===== src/rtl/seg7_scan_driver.sv =====
// Time-multiplexed scan driver for an 8-digit common-anode seven-segment display.
// Optional leading-zero suppression is enabled by defining SEG7_LEADING_ZERO_BLANK_EN.
module seg7_scan_driver #(
    parameter int CLK_DIV      = 4,
    parameter int BLANK_CYCLES = 1,
    parameter int NUM_DIGITS   = 8
) (
    input  logic        clk,
    input  logic        rst,
    input  logic [31:0] data_in,
    input  logic [7:0]  point_in,
    input  logic [7:0]  en_in,
    input  logic        load,
    output logic        pending,
    output logic [3:0]  digit_code,
    output logic        le,
    output logic        point,
    output logic [7:0]  an,
    output logic        frame_done
);

    localparam int             CW      = (CLK_DIV > 1) ? $clog2(CLK_DIV) : 1;
    localparam logic [CW-1:0]  CNT_MAX = CW'(CLK_DIV - 1);
    localparam logic [CW-1:0]  BLANK_C = CW'(BLANK_CYCLES);
    localparam logic [2:0]     DIG_MAX = 3'(NUM_DIGITS - 1);

    typedef struct packed {
        logic [7:0]  en;
        logic [7:0]  point;
        logic [31:0] data;
    } dispVal_t;

    logic [CW-1:0] cnt_q, cnt_d;
    logic [2:0]    dig_q, dig_d;
    dispVal_t      shadow_q, shadow_d;
    dispVal_t      active_q, active_d;
    logic          pending_q, pending_d;

    dispVal_t      inVal;
    logic          frameDone;
    logic          inBlank;
    logic          digitOn;
    logic [7:0]    suppress;

    assign inVal     = '{en: en_in, point: point_in, data: data_in};
    assign frameDone = (dig_q == DIG_MAX) && (cnt_q == CNT_MAX);

    generate
        if (BLANK_CYCLES == 0) begin : gNoBlank
            assign inBlank = 1'b0;
        end else begin : gBlank
            assign inBlank = (cnt_q < BLANK_C);
        end
    endgenerate

    always_ff @(posedge clk) begin
        if (rst) begin
            cnt_q     <= '0;
            dig_q     <= '0;
            shadow_q  <= '0;
            active_q  <= '0;
            pending_q <= 1'b0;
        end else begin
            cnt_q     <= cnt_d;
            dig_q     <= dig_d;
            shadow_q  <= shadow_d;
            active_q  <= active_d;
            pending_q <= pending_d;
        end
    end

    // active only ever changes on the frame_done cycle, so a frame is never torn.
    always_comb begin
        cnt_d     = cnt_q + CW'(1);
        dig_d     = dig_q;
        shadow_d  = shadow_q;
        active_d  = active_q;
        pending_d = pending_q;
        if (cnt_q == CNT_MAX) begin
            cnt_d = '0;
            dig_d = (dig_q == DIG_MAX) ? 3'd0 : dig_q + 3'd1;
        end
        if (load && frameDone) begin
            shadow_d  = inVal;
            active_d  = inVal;
            pending_d = 1'b0;
        end else if (load) begin
            shadow_d  = inVal;
            pending_d = 1'b1;
        end else if (frameDone && pending_q) begin
            active_d  = shadow_q;
            pending_d = 1'b0;
        end
    end

`ifdef SEG7_LEADING_ZERO_BLANK_EN
    logic zeroAbove;

    // A digit is hidden while it and every higher digit are zero with no point lit.
    always_comb begin
        zeroAbove = 1'b1;
        suppress  = '0;
        for (int i = 7; i >= 1; i--) begin
            if (i < NUM_DIGITS) begin
                zeroAbove   = zeroAbove && (active_q.data[4*i +: 4] == 4'h0) && !active_q.point[i];
                suppress[i] = zeroAbove;
            end
        end
    end
`else
    assign suppress = '0;
`endif

    assign digitOn = active_q.en[dig_q] && !suppress[dig_q];

    always_comb begin
        an         = 8'hFF;
        le         = 1'b0;
        point      = 1'b0;
        digit_code = active_q.data[{dig_q, 2'b00} +: 4];
        if (!inBlank) begin
            point = active_q.point[dig_q];
            if (digitOn) begin
                an[dig_q] = 1'b0;
                le        = 1'b1;
            end
        end
    end

    assign pending    = pending_q;
    assign frame_done = frameDone;

endmodule


===== config.mk =====
export PLATFORM = ihp-sg13g2
export DESIGN_NAME = seg7_scan_driver
export DESIGN_NICKNAME = d
export VERILOG_FILES = /design/src/rtl/seg7_scan_driver.sv
export SDC_FILE = /design/constraint.sdc
export NUM_CORES = 1
export LEC_CHECK = 0
export BUFFER_PORTS_ARGS = -buffer_cell sg13g2_buf_2
export CORE_MARGIN = 35
export CORE_UTILIZATION = 58
export DETAILED_ROUTE_END_ITERATION = 10
export PLACE_DENSITY = 0.94
export REMOVE_ABC_BUFFERS = 1
export SYNTH_ARGS = -nofsm -noshare
export SYNTH_HDL_FRONTEND = slang
export SYNTH_SLANG_ARGS = --single-unit
export TNS_END_PERCENT = 1

===== constraint.sdc =====
create_clock -name clk -period 1.4 [get_ports clk]
set_input_delay 0.14 -clock clk [delete_from_list [all_inputs] [get_ports clk]]
set_output_delay 0.14 -clock clk [all_outputs]
set_load 0.005 [all_outputs]

==> results of run 1 <==
## final cells by class
class	count	area, sq um	share of cell area (%)
clock buffer	17	391.9	3.497
inverter	16	87.09	0.7772
tie	102	740.3	6.606
multi-input combinational	323	3502	31.25
timing repair buffer	144	1424	12.71
sequential	102	5006	44.67
clock inverter	10	54.43	0.4858
## routing by layer
layer	GRT usage, %	vias up
Metal5	0	-
Metal4	0.4467	8
Metal3	8.884	217
Metal2	18.26	1954
Metal1	-	2066
## Yosys cell counts
cell and count:
dfrbpq_1 102, or2_1 2, mux2_1 41, o21ai_1 17, buf_4 2, buf_2 12, mux4_1 8, nor2_1 77
a22oi_1 2, nand4_1 2, nor2b_1 36, xnor2_1 3, nand3_1 10, a221oi_1 16, and4_1 1, buf_1 21
and2_1 1, nor3_1 34, buf_8 6, tiehi 1, inv_1 16, nand2b_1 34, a21oi_1 18, nand2_1 18
xor2_1 1, buf_16 3, and3_1 2
## flip-flops by register name, summed over array words and instances, names as in the netlist
| name | count |
|---|---|
| cnt_q | 2 |
| dig_q | 3 |
| shadow_q | 48 |
| pending | 1 |
| active_q | 48 |
## metrics by stage
step	hold WS (ns)	util [%]	setup slack [ns]
final	0.08478	73.95	0.01813
after global routing	0.06049	73.95	-0.09668
after CTS	0.0001661	73.35	-0.04247
after detailed placement	0.2986	68.40	0.09348
after global placement	0.2891	68.40	0.2351
after floorplan	0.1927	-	-0.7787
## worst min path at each step
| stage | slack [ns] | endpoint | from | cells past startpoint |
|---|---|---|---|---|
| after floorplan | 0.19 | shadow_q[14]$_SDFFE_PP0P_ | rst | 1 |
| after global placement | 0.29 | active_q[22]$_SDFFE_PP0P_ | active_q[22]$_SDFFE_PP0P_ | 2 |
| after detailed placement | 0.30 | active_q[36]$_SDFFE_PP0P_ | active_q[36]$_SDFFE_PP0P_ | 2 |
| after CTS | 0.0002 | shadow_q[33]$_SDFFE_PP0P_ | point_in[1] | 3 |
| after global routing | 0.06 | shadow_q[41]$_SDFFE_PP0P_ | en_in[1] | 3 |
| final | 0.08 | shadow_q[8]$_SDFFE_PP0P_ | data_in[8] | 3 |
## layout by cell type, fill, tap and decap left out, types with 10 or more instances in the layout
master / instances
nor2b_1: 35
o21ai_1: 17
dlygate4sd3_1: 16
nor2_1: 76
buf_8: 21
buf_1: 48
mux2_1: 41
nand3_1: 10
buf_2: 72
dfrbpq_1: 97
nor3_1: 34
tiehi: 102
nand2b_1: 34
inv_1: 26
nand2_1: 18
a221oi_1: 16
a21oi_1: 18
## power by group through the flow
stage	Combinational, mW	Clock (mW)	Sequential [mW]
after floorplan	0.197	0	4.10
after global placement	0.343	0	4.09
after detailed placement	0.352	0	4.10
after CTS	0.384	1.62	4.06
after global routing	0.443	1.73	4.06
final	0.409	1.62	4.06
## logic make-up (layout without fill, tap and decap cells)
| group | count (synthesis) | in the layout | synth area share [%] |
|---|---|---|---|
| other | 1 | 102 | 0.07932 |
| XOR/XNOR | 4 | 4 | 0.6345 |
| buffers and inverters | 60 | 187 | 7.158 |
| AO/OA/AOI/OAI | 53 | 53 | 6.246 |
| multiplexers | 49 | 49 | 11.46 |
| flip-flops | 102 | 102 | 54.61 |
| AND/OR/NAND/NOR | 217 | 217 | 19.81 |
## repair_timing
item,CTS,global route
pin swaps,0,1
endpoints found under the setup margin,10,39
setup buffers,1,3
gates resized for setup,15,12
hold buffers,15,1
hold endpoints to repair,15,1
## worst register-to-register path, delay by kind of cell, from the launching register on
family / cells / stage delay, ns
buf+inv: 2 / 0.33
flops: 1 / 0.24
simple gates: 4 / 0.59
==> flow_summary.yaml, run 1 <==
setup_path:
  worstPathCellList: "buf_2 -> nor2_1 -> a221oi_1 -> a21oi_1 -> buf_2"
  critPathMaxFanout: 8
  rrSetupSlack_ns: 0.08
  worstSetupStartpoint: "dig_q[2]$_SDFFE_PP0P_"
  cp.depth: 5
  end_kind: "primary output"
  cp_common_cell: "buf_2"
  timing.rr.start: "dig_q[1]$_SDFFE_PP0P_"
  r2r_end: "active_q[27]$_SDFFE_PP0P_"
  required_ns: 1.26
  arrival_ns: 1.24
  critical_path_class: "reg -> out"
  cp-endpoint: "point"
  path_buf_inv: 2
  critical_path.max_stage_delay_ns: 0.25
  critPathTopFamily: "compound AO/OA/AOI/OAI gates"
  critPathSlowestCell: "dfrbpq_2"
  r2r_cells: 6
  crit_path_start_kind: "flop"
floorplan:
  die_area_sq_um: 38260
  io_pins: 67
  die_y_microns: 195.6
  core_sq_um: 15150
  initial_core_util_pct: 60.38
  die_w_microns: 195.6
  nWellTaps: 0
  std_cell_rows: 32
timing:
  rsz0062_at_grt: "true"
  fin_skew_ns: 0.005362
  hold_viol: 0
  slew_headroom_pct: 90.48
  slew_violations: 0
  setup_viol: 0
  timing_worst_slew_pin_value_ns: 0.2388
  drv_fanout: 1
  period_share_pct: 98.70
  tns_ns: 0
  fmax_mhz: 723.7
  fin_crit_ns: 1.382
global_route:
  grt_overflow: 0
  antenna_found_initial: 0
  grt_pass1_vias: 4200
  grt_max_degree: 17
  grt_usage_pct: 6.635
  grt_pass1_wl_mm: 29.56
power:
  power_density_nw_per_um2: 543.0
  finalPower_mw: 6.085
  p_int_mw: 5.132
  power.switching_mw: 0.9528
  clockPowerShare_pct: 26.6
  leakage_nw: 325.7
  combPwrFrac_pct: 6.7
  peakVddDrop_v: 0.009640
  p_seq_share_pct: 66.7
  switching_share_pct: 15.66
logic_synthesis:
  synth.distinct_cells: 27
  ys_seq_elements: 102
  avgSynthCellArea_sq_um: 18.83
  synthDominantCellAreaShare_pct: 54.61
  yosysSeqAreaShare_pct: 54.61
  synthTopCellsByArea: "dfrbpq_1, mux2_1, nor2_1, nor2b_1, nand2b_1"
  syn_inst: 486
  yosys_warnings: 1
  yosys.area.top_type: "dfrbpq_1"
  syn_area_sq_um: 9150
drt:
  drt.antenna.violating_nets: 0
  wl_metal3_mm: 7.370
  drtIter0Drc: 330
  wire_per_inst_microns: 28.22
  vias: 4245
  avgViaCountPerCell: 5.945
  top_layer: "Metal5"
  drc: 0
  wirelength_mm: 20.15
  drtPass1Iterations: 4
  metal2Wirelength_mm: 11.33
  wl_metal4_mm: 1.377
clock_tree:
  cts_htree_levels: 4
  clk_latency_ns: 0.34
  clock_path_buffers: 2
  root_buffer: "buf_4"
  path_clk_slew_ns: 0.04
  cts_buffers: 17
  cts_tree: "done"
  cts.sinks: 102
place:
  port_buffers: 66
  placement.cell_area_sq_um: 10370
  placedCellCount: 667
  dp_hpwl_mm: 14.03
  place.gp.congestion: 0.5043
layout:
  fin_cells: 714
  n_antenna_cell: 0
  n_fill_cell: 601
  drive_gt1_share_pct: 14.85
  nets: 757
  area_growth_pct: 22.47
  final_cell_area_sq_um: 11210
status:
  violations: "max-fanout violations"
  status: "finished with violations"
job:
  drv_cap: 0
hold_path:
  hp-class: "in -> reg"
No activity file was read; power rests on OpenSTA's default activity.
==> run 2: changes to the inputs <==
- RECOVER_POWER: unset -> 50
==> run 2 against run 1 <==
  * The run still ends with max-fanout violations unresolved
  * Utilization down 0.17 points
  * Design area down 0.23%
  * Flip-flop and latch count unchanged
  * Global-route usage unchanged
  * Largest power group unchanged
  * Cell count unchanged
==> flow_summary.yaml, run 2 (synthesis gave the netlist of run 1 again) <==
place:
  place.gp.congestion: 0.5043
  dp_hpwl_mm: 14.03
  port_buffers: 66
drt:
  drc: 0
  drt.antenna.violating_nets: 0
  wire_per_inst_microns: 28.22
  drtPass1Iterations: 4
  vias: 4261
  wirelength_mm: 20.15
  avgViaCountPerCell: 5.968
  drtIter0Drc: 299
setup_path:
  worstSetupStartpoint: "dig_q[0]$_SDFFE_PP0P_"
  crit_path_start_kind: "flop"
  critical_path_class: "reg -> out"
  end_kind: "primary output"
  rrSetupSlack_ns: 0.10
  worstPathCellList: "buf_4 -> nor2b_2 -> and3_1 -> a221oi_1 -> a21oi_1 -> buf_2"
  cp-endpoint: "point"
  r2r_cells: 6
  critPathMaxFanout: 8
  timing.rr.start: "dig_q[1]$_SDFFE_PP0P_"
  critical_path.max_stage_delay_ns: 0.24
  r2r_end: "active_q[7]$_SDFFE_PP0P_"
  arrival_ns: 1.25
  required_ns: 1.26
  critPathSlowestCell: "dfrbpq_2"
clock_tree:
  clock_path_buffers: 2
  path_clk_slew_ns: 0.04
  cts_buffers: 17
  cts_htree_levels: 4
  root_buffer: "buf_4"
  cts_tree: "done"
  clk_latency_ns: 0.34
  cts.sinks: 102
global_route:
  grt_overflow: 0
  grt_pass1_wl_mm: 29.56
  antenna_found_initial: 0
  grt_max_degree: 17
  grt_pass1_vias: 4200
  grt_usage_pct: 6.635
timing:
  drv_fanout: 1
  hold_viol: 0
  period_share_pct: 99.37
  fin_skew_ns: 0.006279
  rsz0062_at_grt: "true"
  timing_worst_slew_pin_value_ns: 0.2490
  fin_crit_ns: 1.391
  fmax_mhz: 718.8
  tns_ns: 0
  slew_violations: 0
  slew_headroom_pct: 90.07
  setup_viol: 0
layout:
  layout_common_cells: "tiehi, dfrbpq_1, nor2_1, buf_2, buf_1"
  layout_commonest_cell: "tiehi"
  nets: 757
  top_regs: "active_q x48, shadow_q x48, dig_q x3"
  drive_gt1_share_pct: 14.01
  n_antenna_cell: 0
  area_growth_pct: 22.19
status:
  violations: "max-fanout violations"
  status: "finished with violations"
job:
  drv_cap: 0
power:
  finalPower_mw: 6.083
  switching_share_pct: 15.70
  p_int_mw: 5.128
  combPwrFrac_pct: 6.6
  peakVddDrop_v: 0.009702
  clockPowerShare_pct: 26.6
  power_density_nw_per_um2: 544.1
  leakage_nw: 325.5
  p_seq_share_pct: 66.8
  power.switching_mw: 0.9549
floorplan:
  core_sq_um: 15150
  die_y_microns: 195.6
  initial_core_util_pct: 60.38
  io_pins: 67
  std_cell_rows: 32
  die_area_sq_um: 38260
  nWellTaps: 0
  die_w_microns: 195.6
hold_path:
  hp-class: "in -> reg"
-- run 2: changes by cell type in the layout (fill, tap and decap cells not counted) --
cell / delta
buf_2: -5
buf_8: -1
buf_1: +6
-- run 2: worst max-delay path, delay by kind of cell (launching register included) --
kind            cells  cell delay (ns)
flops               1             0.24
compound gates      2             0.25
simple gates        2             0.15
buf+inv             2             0.27
-- run 2: layer usage --
layer   track usage (%)  wire, microns  up-vias
Metal1                -              -     2064
Metal2            18.26          11310     1965
Metal3            8.884           7460      226
Metal4           0.4467           1344        6
Metal5                0             38        -
-- run 2: worst min-delay path by stage --
stage                               from                   endpoint  slack (ns)  cells after the start
3_5_place_dp   active_q[36]$_SDFFE_PP0P_  active_q[36]$_SDFFE_PP0P_        0.30                      2
2_1_floorplan                        rst  shadow_q[14]$_SDFFE_PP0P_        0.19                      1
3_3_place_gp   active_q[22]$_SDFFE_PP0P_  active_q[22]$_SDFFE_PP0P_        0.29                      2
4_1_cts                      point_in[1]  shadow_q[33]$_SDFFE_PP0P_      0.0002                      3
6_report                        en_in[1]  shadow_q[41]$_SDFFE_PP0P_        0.08                      3
5_1_grt                         en_in[1]  shadow_q[41]$_SDFFE_PP0P_        0.06                      3
-- run 2: power groups by stage --
stage	Clock (mW)	Sequential (mW)	Combinational, mW
6_report	1.62	4.06	0.404
5_1_grt	1.73	4.06	0.439
4_1_cts	1.62	4.06	0.384
3_5_place_dp	0	4.10	0.352
3_3_place_gp	0	4.09	0.343
2_1_floorplan	0	4.10	0.197
-- run 2: final cells by class --
| class | instances | area (sq um) |
|---|---|---|
| flip-flops and latches | 102 | 5006 |
| fillers | 607 | 3974 |
| multi-input cells | 323 | 3502 |
| repair buffers | 144 | 1399 |
| tie cells | 102 | 740.3 |
| clock buffers | 17 | 391.9 |
| inverters | 16 | 87.09 |
| clock inverters | 10 | 54.43 |
-- run 2: metrics by stage --
step | hold slack (ns) | utilization (%) | worst slack [ns] | std cells | instance area, sq um
floorplan | 0.1927 | - | -0.7787 | 543 | 9315
global placement | 0.2891 | 68.40 | 0.2351 | 667 | 10370
detailed placement | 0.2986 | 68.40 | 0.09348 | 667 | 10370
CTS | 0.0001661 | 73.35 | -0.04247 | 710 | 11120
global route | 0.06049 | 73.78 | -0.09668 | 714 | 11180
finish | 0.08280 | 73.78 | 0.008837 | 714 | 11180
-- run 2: what timing repair did --
action | CTS | global route
setup endpoints to repair | 10 | 39
endpoints found under the hold margin | 15 | 1
hold buffers | 15 | 1
setup buffers | 1 | 3
pin swaps | 0 | 1
resized for setup | 15 | 12
==> run 3: changes to the inputs <==
- GPL_TIMING_DRIVEN: unset -> 0
==> run 3 against run 2 <==
  * The run ends with max-fanout violations, negative setup slack unresolved
  * Worst setup slack got worse by 0.064 ns
  * Clock power hardly changed
  * Design area increased by 1.4%
  * First-iteration DRC count is 37% lower
  * Global-route usage is 0.25 points lower
  * Cell count up 0.70%
  * Flip-flop and latch count stayed put
  * Utilization grew 1.0 points
  * Die area unchanged
  * Maximum frequency shrank 4.4%
  * Combinational power grew 3%
  * Critical path type unchanged
  * Largest power group unchanged
  * Highest routed layer unchanged
==> flow_summary.yaml, run 3 (synthesis gave the netlist of run 1 again) <==
place:
  port_buffers: 66
  place.gp.congestion: 0.5013
  dp_hpwl_mm: 14.38
  placement.cell_area_sq_um: 10340
setup_path:
  worstPathCellList: "buf_8 -> buf_16 -> mux2_1 -> a221oi_1 -> a21oi_1 -> buf_2"
  crit_path_start_kind: "flop"
  critPathMaxFanout: 7
  arrival_ns: 1.32
  critical_path_class: "reg -> out"
  end_kind: "primary output"
  critical_path.max_stage_delay_ns: 0.22
  critPathSlowestCell: "a221oi_1"
  required_ns: 1.26
clock_tree:
  root_buffer: "buf_4"
  clk_latency_ns: 0.34
  clock_path_buffers: 2
  cts_tree: "done"
  cts.sinks: 102
  cts_htree_levels: 4
  path_clk_slew_ns: 0.04
  cts_buffers: 17
global_route:
  antenna_found_initial: 0
  grt_pass1_vias: 4007
  grt_pass1_wl_mm: 28.23
  grt_usage_pct: 6.385
  grt_max_degree: 17
  grt_overflow: 0
timing:
  fin_crit_ns: 1.455
  setup_viol: 1
  slew_violations: 0
  hold_viol: 0
  final.setup.worst_slack_ns: -0.05541
  fin_skew_ns: 0.007234
  slew_headroom_pct: 90.42
  period_share_pct: 104.0
  fmax_mhz: 687.1
  drv_fanout: 1
  timing_worst_slew_pin_value_ns: 0.2402
  rsz0062_at_grt: "true"
layout:
  final_cell_area_sq_um: 11340
  fin_util_pct: 74.81
  nets: 762
  area_growth_pct: 23.89
  layout_common_cells: "tiehi, dfrbpq_1, buf_2, nor2_1, buf_1"
  top_regs: "active_q x48, shadow_q x48, dig_q x3"
  n_antenna_cell: 0
  drive_gt1_share_pct: 15.99
  layout_commonest_cell: "tiehi"
floorplan:
  nWellTaps: 0
  io_pins: 67
  core_sq_um: 15150
  die_w_microns: 195.6
  die_area_sq_um: 38260
  die_y_microns: 195.6
  std_cell_rows: 32
  initial_core_util_pct: 60.38
hold_path:
  hp-class: "in -> reg"
power:
  leakage_nw: 308.2
  peakVddDrop_v: 0.01499
  power_density_nw_per_um2: 535.7
drt:
  drtPass1Iterations: 4
  drc: 0
  wirelength_mm: 19.02
  wire_per_inst_microns: 26.45
  avgViaCountPerCell: 5.598
  drtIter0Drc: 187
  drt.antenna.violating_nets: 0
  vias: 4025
status:
  status: "finished with violations"
  violations: "max-fanout violations, negative setup slack"
job:
  drv_cap: 0
==> run 3: changes by cell type in the layout (fill, tap and decap cells not counted), sizes merged <==
cell         delta
buf             +6
dlygate4sd3     -1
==> run 3: final cells by class <==
| class | instances | area [sq um] |
|---|---|---|
| clock inverters | 10 | 54.43 |
| tie cells | 102 | 740.3 |
| repair buffers | 149 | 1555 |
| fillers | 662 | 3818 |
| flip-flops and latches | 102 | 5002 |
| multi-input cells | 323 | 3504 |
| inverters | 16 | 88.91 |
| clock buffers | 17 | 391.9 |
==> run 3: power by group <==
group / internal (mW) / switching, mW
clock network: 0.884 / 0.715
registers: 4.03 / 0.0237
logic: 0.224 / 0.194
total: 5.14 / 0.932
==> run 3: worst paths after layout <==
path | startpoint | endpoint | slack [ns] | depth (start not counted)
setup / recovery | dig_q[0]$_SDFFE_PP0P_ | point | -0.06 | 6
setup reg to reg | dig_q[1]$_SDFFE_PP0P_ | active_q[42]$_SDFFE_PP0P_ | 0.02 | 8
hold reg to reg | active_q[24]$_SDFFE_PP0P_ | active_q[24]$_SDFFE_PP0P_ | 0.31 | 2
hold / removal | data_in[31] | shadow_q[31]$_SDFFE_PP0P_ | 0.08 | 3
==> run 3: through the flow <==
step	cells	total power [mW]	hold slack (ns)	TNS, ns	worst slack, ns
after floorplan	543	4.295	0.1927	-33.77	-0.7787
after global placement	609	4.420	0.2925	-78.05	-1.681
after detailed placement	668	4.452	0.2978	-22.97	-0.5386
after CTS	709	6.056	0.0004421	-0.0001955	-0.0001955
after global routing	719	6.240	0.04772	-0.5865	-0.1426
final	719	6.073	0.07841	-0.05541	-0.05541
==> run 3: per-layer routing <==
layer,wire length (microns),vias to the layer above,track usage [%]
Metal1,-,2078,-
Metal2,10720,1814,17.42
Metal3,7396,131,8.892
Metal4,877,2,0.1452
Metal5,24,-,0
==> run 3: timing repair <==
action                     in CTS  in global routing
hold endpoints to repair       13                  2
gates cloned                    0                  0
gates resized for setup        37                 10
hold buffers                   13                  2
pin swaps                       2                  6
setup buffers                   2                  8
setup endpoints to repair      63                 18
==> run 3: critical path, delay by kind of cell (launching register included) <==
family	cells	cell delay, ns
DFF	1	0.21
AOI/OAI and AO/OA	2	0.34
buffers and inverters	3	0.27
muxes	1	0.16
